<file path="src/rtl/mem_stage.sv">
// MEM stage: runs loads/stores on a req/ack data bus, stalls the
// pipeline while an access is outstanding, resolves branches and
// registers the MEM/WB bundle.
//
// Ports:
//   CLOCK, RESET               clock, synchronous active-high reset
//   *_In                       EX/MEM bundle (controls, ALU result,
//                              store data, destination, branch target)
//   MemReq/MemWE/MemAddr/
//   MemWData                   registered bus request
//   MemRData/MemAck            bus response, sampled only in ACCESS
//   Stall                      combinational upstream freeze
//   PCSrc/BranchTarget         combinational branch resolution
//   MemError                   sticky misalignment/timeout flag
//   *_Out                      MEM/WB bundle
module mem_stage #(
    parameter int ACK_TIMEOUT = 16,
    parameter int CNT_W       = 5
) (
    input  logic        CLOCK,
    input  logic        RESET,
    input  logic        RegWriteEN_In,
    input  logic        Mem2RegSEL_In,
    input  logic        MemWriteEN_In,
    input  logic        Branch_In,
    input  logic        ZeroFlag_In,
    input  logic [31:0] ALUResult_In,
    input  logic [31:0] WriteData_In,
    input  logic [31:0] WriteReg_In,
    input  logic [31:0] PC_In,
    output logic        MemReq,
    output logic        MemWE,
    output logic [31:0] MemAddr,
    output logic [31:0] MemWData,
    input  logic [31:0] MemRData,
    input  logic        MemAck,
    output logic        Stall,
    output logic        PCSrc,
    output logic [31:0] BranchTarget,
    output logic        MemError,
    output logic        RegWriteEN_Out,
    output logic        Mem2RegSEL_Out,
    output logic [31:0] ReadData_Out,
    output logic [31:0] ALUResult_Out,
    output logic [31:0] WriteReg_Out
);

    typedef enum logic {
        IDLE   = 1'b0,
        ACCESS = 1'b1
    } state_t;

    state_t           state;
    state_t           next_state;
    logic [CNT_W-1:0] counter;

    logic mem_op;
    logic is_store;
    logic is_load;
    logic misaligned;
    logic timeout_hit;

    // Per-cycle actions decided by the FSM.
    logic start;
    logic retire;
    logic acked;
    logic fault;
    logic bubble;

    // A store wins when both load and store controls are set.
    assign mem_op      = Mem2RegSEL_In | MemWriteEN_In;
    assign is_store    = MemWriteEN_In;
    assign is_load     = Mem2RegSEL_In & ~MemWriteEN_In;
    assign misaligned  = mem_op & (ALUResult_In[1:0] != 2'b00);
    assign timeout_hit = (counter == CNT_W'(ACK_TIMEOUT - 1));

    assign PCSrc        = Branch_In & ZeroFlag_In;
    assign BranchTarget = PC_In;

    always_comb begin
        next_state = state;
        Stall      = 1'b0;
        start      = 1'b0;
        retire     = 1'b0;
        acked      = 1'b0;
        fault      = 1'b0;
        bubble     = 1'b0;
        unique case (state)
            IDLE: begin
                if (mem_op && !misaligned) begin
                    Stall      = 1'b1;
                    start      = 1'b1;
                    bubble     = 1'b1;
                    next_state = ACCESS;
                end else begin
                    retire = 1'b1;
                    fault  = misaligned;
                end
            end
            ACCESS: begin
                if (MemAck) begin
                    retire     = 1'b1;
                    acked      = 1'b1;
                    next_state = IDLE;
                end else if (timeout_hit) begin
                    // Forced completion: write-back is suppressed.
                    retire     = 1'b1;
                    fault      = 1'b1;
                    next_state = IDLE;
                end else begin
                    Stall  = 1'b1;
                    bubble = 1'b1;
                end
            end
            default: begin
                next_state = IDLE;
            end
        endcase
    end

    always_ff @(posedge CLOCK) begin
        if (RESET) begin
            state <= IDLE;
        end else begin
            state <= next_state;
        end
    end

    always_ff @(posedge CLOCK) begin
        if (RESET) begin
            counter  <= '0;
            MemReq   <= 1'b0;
            MemWE    <= 1'b0;
            MemAddr  <= 32'h0;
            MemWData <= 32'h0;
            MemError <= 1'b0;
        end else begin
            if (start) begin
                counter  <= '0;
                MemReq   <= 1'b1;
                MemWE    <= MemWriteEN_In;
                MemAddr  <= ALUResult_In;
                MemWData <= WriteData_In;
            end else if (state == ACCESS) begin
                if (retire) begin
                    MemReq <= 1'b0;
                end else begin
                    counter <= counter + 1'b1;
                end
            end
            if (fault) begin
                MemError <= 1'b1;
            end
        end
    end

    always_ff @(posedge CLOCK) begin
        if (RESET) begin
            RegWriteEN_Out <= 1'b0;
            Mem2RegSEL_Out <= 1'b0;
            ReadData_Out   <= 32'h0;
            ALUResult_Out  <= 32'h0;
            WriteReg_Out   <= 32'h0;
        end else if (retire) begin
            RegWriteEN_Out <= RegWriteEN_In & ~is_store & ~fault;
            Mem2RegSEL_Out <= is_load;
            ReadData_Out   <= (acked && is_load) ? MemRData : 32'h0;
            ALUResult_Out  <= ALUResult_In;
            WriteReg_Out   <= WriteReg_In;
        end else if (bubble) begin
            RegWriteEN_Out <= 1'b0;
            Mem2RegSEL_Out <= 1'b0;
            ReadData_Out   <= 32'h0;
        end
    end

endmodule

</file>
<file path="config.mk">
export PLATFORM = ihp-sg13g2
export DESIGN_NAME = mem_stage
export DESIGN_NICKNAME = d
export VERILOG_FILES = /design/src/rtl/mem_stage.sv
export SDC_FILE = /design/constraint.sdc
export NUM_CORES = 1
export LEC_CHECK = 0
export ABC_AREA = 1
export BUFFER_PORTS_ARGS = -buffer_cell sg13g2_buf_2
export CAP_MARGIN = 0
export CORE_ASPECT_RATIO = 1.4
export CORE_MARGIN = 25
export CORE_UTILIZATION = 34
export DETAILED_ROUTE_END_ITERATION = 6
export GPL_TIMING_DRIVEN = 0
export PLACE_DENSITY = 0.68
export REMOVE_ABC_BUFFERS = 1
export SYNTH_ARGS = -nofsm -noshare
export SYNTH_HDL_FRONTEND = slang
export SYNTH_SLANG_ARGS = --single-unit
</file>
<file path="constraint.sdc">
create_clock -name CLOCK -period 2.05 [get_ports CLOCK]
set_input_delay 0.615 -clock CLOCK [delete_from_list [all_inputs] [get_ports CLOCK]]
set_output_delay 0.615 -clock CLOCK [all_outputs]
set_load 0.01 [all_outputs]
</file>
==> results_dict.tcl <==
set metrics [dict create \
    num_antenna_cells 0 \
    clock_sinks 171 \
    numPortBuffers 302 \
    n_tap_cell 0 \
    cts_buffer_depth 3 \
    drv_cap 0 \
    relSlewSlack 0.9150 \
    vias 6734 \
    overflow 0 \
    place.gp.congestion 0.5795 \
    syn_area_sq_um 13720 \
    clock_latency_ns 0.37 \
    antenna_found_initial 0 \
    finalSetupViolCount 0 \
    synth-seq-area-share 0.6107 \
    cts_tree "built" \
    synth_area_per_cell_sq_um 16.81 \
    track_usage 0.08095 \
    skew_ns 0.003680 \
    routed_wl_um 39070 \
    wl_per_cell_um 28.54 \
    layout_common_cells "buf_2 (304), tiehi (171), dfrbpq_1 (168)" \
    syn2layout_area_growth_pct 41.23 \
    drc 0 \
    rr_startpoint "counter[1]" \
    cts_root_buffer "buf_8" \
    place.detailed.hpwl_um 30800 \
    fmax_ghz 0.5225 \
    cts_buffers 49 \
    hold_start "MemAddr[0]" \
    rows 62 \
    final_common_cell "buf_2" \
    die-area_sq_um 63210 \
    die_x_um 219.8 \
    worst_setup_path_start_kind "input port" \
    start_util 0.3464 \
    rsz0062_at_grt "no" \
    synth_warnings 1 \
    peakVddDrop_v 0.005299 \
    grt_first_pass_wirelength_um 55250 \
    drv_fanout 1 \
    grt_pass1_vias 6907 \
    drive_gt1_frac 0.2695 \
    startpoint "MemWriteEN_In" \
    core_region_area_sq_um 39600 \
    die_y_um 287.7 \
    dr.pass1.iters 4 \
    pre_cts_ws_ns -0.9155 \
    hold_class "reg2reg" \
    p_per_area_nw_per_um2 463.4 \
    drtIter0Drc 303 \
    synth-seq-cells 171 \
    critPathKind "in2out" \
    utilization 0.4892 \
    arrival_ns 1.30 \
    endpoint_kind "output pin" \
    hold_buffers 0 \
    yosys.cell_types.count 22 \
    io-pin-count 367 \
    ant_nets 0 \
    fin_crit_ns 1.914 \
    p_leak_uw 1.380 \
    hold_violations 0 \
    finalWorstSetupSlack_ns 0.1362 \
    violations "max-fanout violations" \
    grt_max_degree 17 \
    dp_cells 1286 \
    h-tree-depth 5 \
    maxSlewViolCount 0 \
    status "finished, violations left" \
    worst_pin_slew_ns 0.2131 \
    synth_cells 816 \
    clk_pin_slew_worst_paths_ns 0.03 \
    post-route-period-util 0.9336 \
    required_ns 1.43 \
    cp_max_fo 8 \
    final_nets 1528 \
    avgViaCountPerCell 4.919 \
    instances_no_fill 1369 \
]
==> state kept, by name, indices dropped and copies added (netlist names) <==
name            flops
MemAddr            32
state               1
MemReq              1
counter             5
MemWE               1
MemWData           32
Mem2RegSEL_Out      1
ALUResult_Out      32
ReadData_Out       32
RegWriteEN_Out      1
WriteReg_Out       32
MemError            1
==> synthesized netlist by cell type, drive strengths merged <==
cell	instances	area (sq um)
dfrbpq	171	8377
inv	105	578.8
nor2b	101	923.5
buf	86	756.6
a21oi	71	644.1
nand2	71	522.5
nand3	67	607.8
nand2b	66	598.8
o21ai	65	589.7
nor2	6	43.55
nor3	3	27.22
and3	1	12.70
nand3b	1	12.70
tiehi	1	7.258
xnor2	1	14.52
==> what timing repair did <==
item / CTS / global route
pin swaps: 4 / 3
hold endpoints to repair: 0 / 0
resized for setup: 24 / 5
setup endpoints to repair: 87 / 22
setup buffers: 35 / 5
==> where the power goes <==
part | total (uW) | internal, uW | switching [uW]
Combinational | 724 | 344 | 380
Sequential | 4790 | 4740 | 55.1
Clock | 3460 | 2330 | 1130
==> path summary, 6_finish.rpt <==
kind,slack [ns],to,depth (start not counted)
max,0.14,Stall,8
min,0.28,MemAddr[0],1
max reg2reg,0.27,counter[3],20
min reg2reg,0.28,MemAddr[0],1
==> stage by stage <==
stage | setup TNS (ns) | hold WS, ns | instance area, sq um | power (uW)
floorplan | -248.31 | 0.2461 | 14190 | 5195
global placement | -550.39 | 0.2554 | 16930 | 5553
detailed placement | -59.11 | 0.2663 | 17540 | 5541
CTS | -0.002573 | 0.2751 | 19500 | 9053
global route | 0 | 0.2841 | 19370 | 9289
finish | 0 | 0.2757 | 19370 | 8977
==> logic make-up (layout without fill, tap and decap cells) <==
family / count (synthesis) / count (layout) / share of synthesized area
buf+inv: 191 / 574 / 0.09735
other cells: 1 / 171 / 0.0005291
compound gates: 136 / 136 / 0.08995
xor+xnor: 1 / 1 / 0.001058
simple gates: 316 / 316 / 0.2004
flops: 171 / 171 / 0.6107
==> per-layer routing <==
metal	global-route usage	wire length [um]	up-vias
Metal5	0	91	-
Metal4	0.0002108	499	6
Metal3	0.1368	18530	92
Metal2	0.1925	19950	3038
Metal1	-	-	3598
==> worst max-delay path: stages <==
cell and delay [ns]:
buf_2 0.05, inv_1 0.06, a21oi_2 0.10, nand2_2 0.12
buf_8 0.12, nand2_2 0.06, buf_8 0.09, buf_16 0.06
==> final cells by class <==
cell class,count,area [sq um]
Inverter,105,578.8
Sequential cell,171,8383
Clock buffer,49,1504
Tie cell,171,1241
Timing Repair Buffer,409,3591
Clock inverter,11,59.88
Fill cell,2372,20230
Multi-Input combinational cell,453,4015
(Power assumes the default switching activity.)
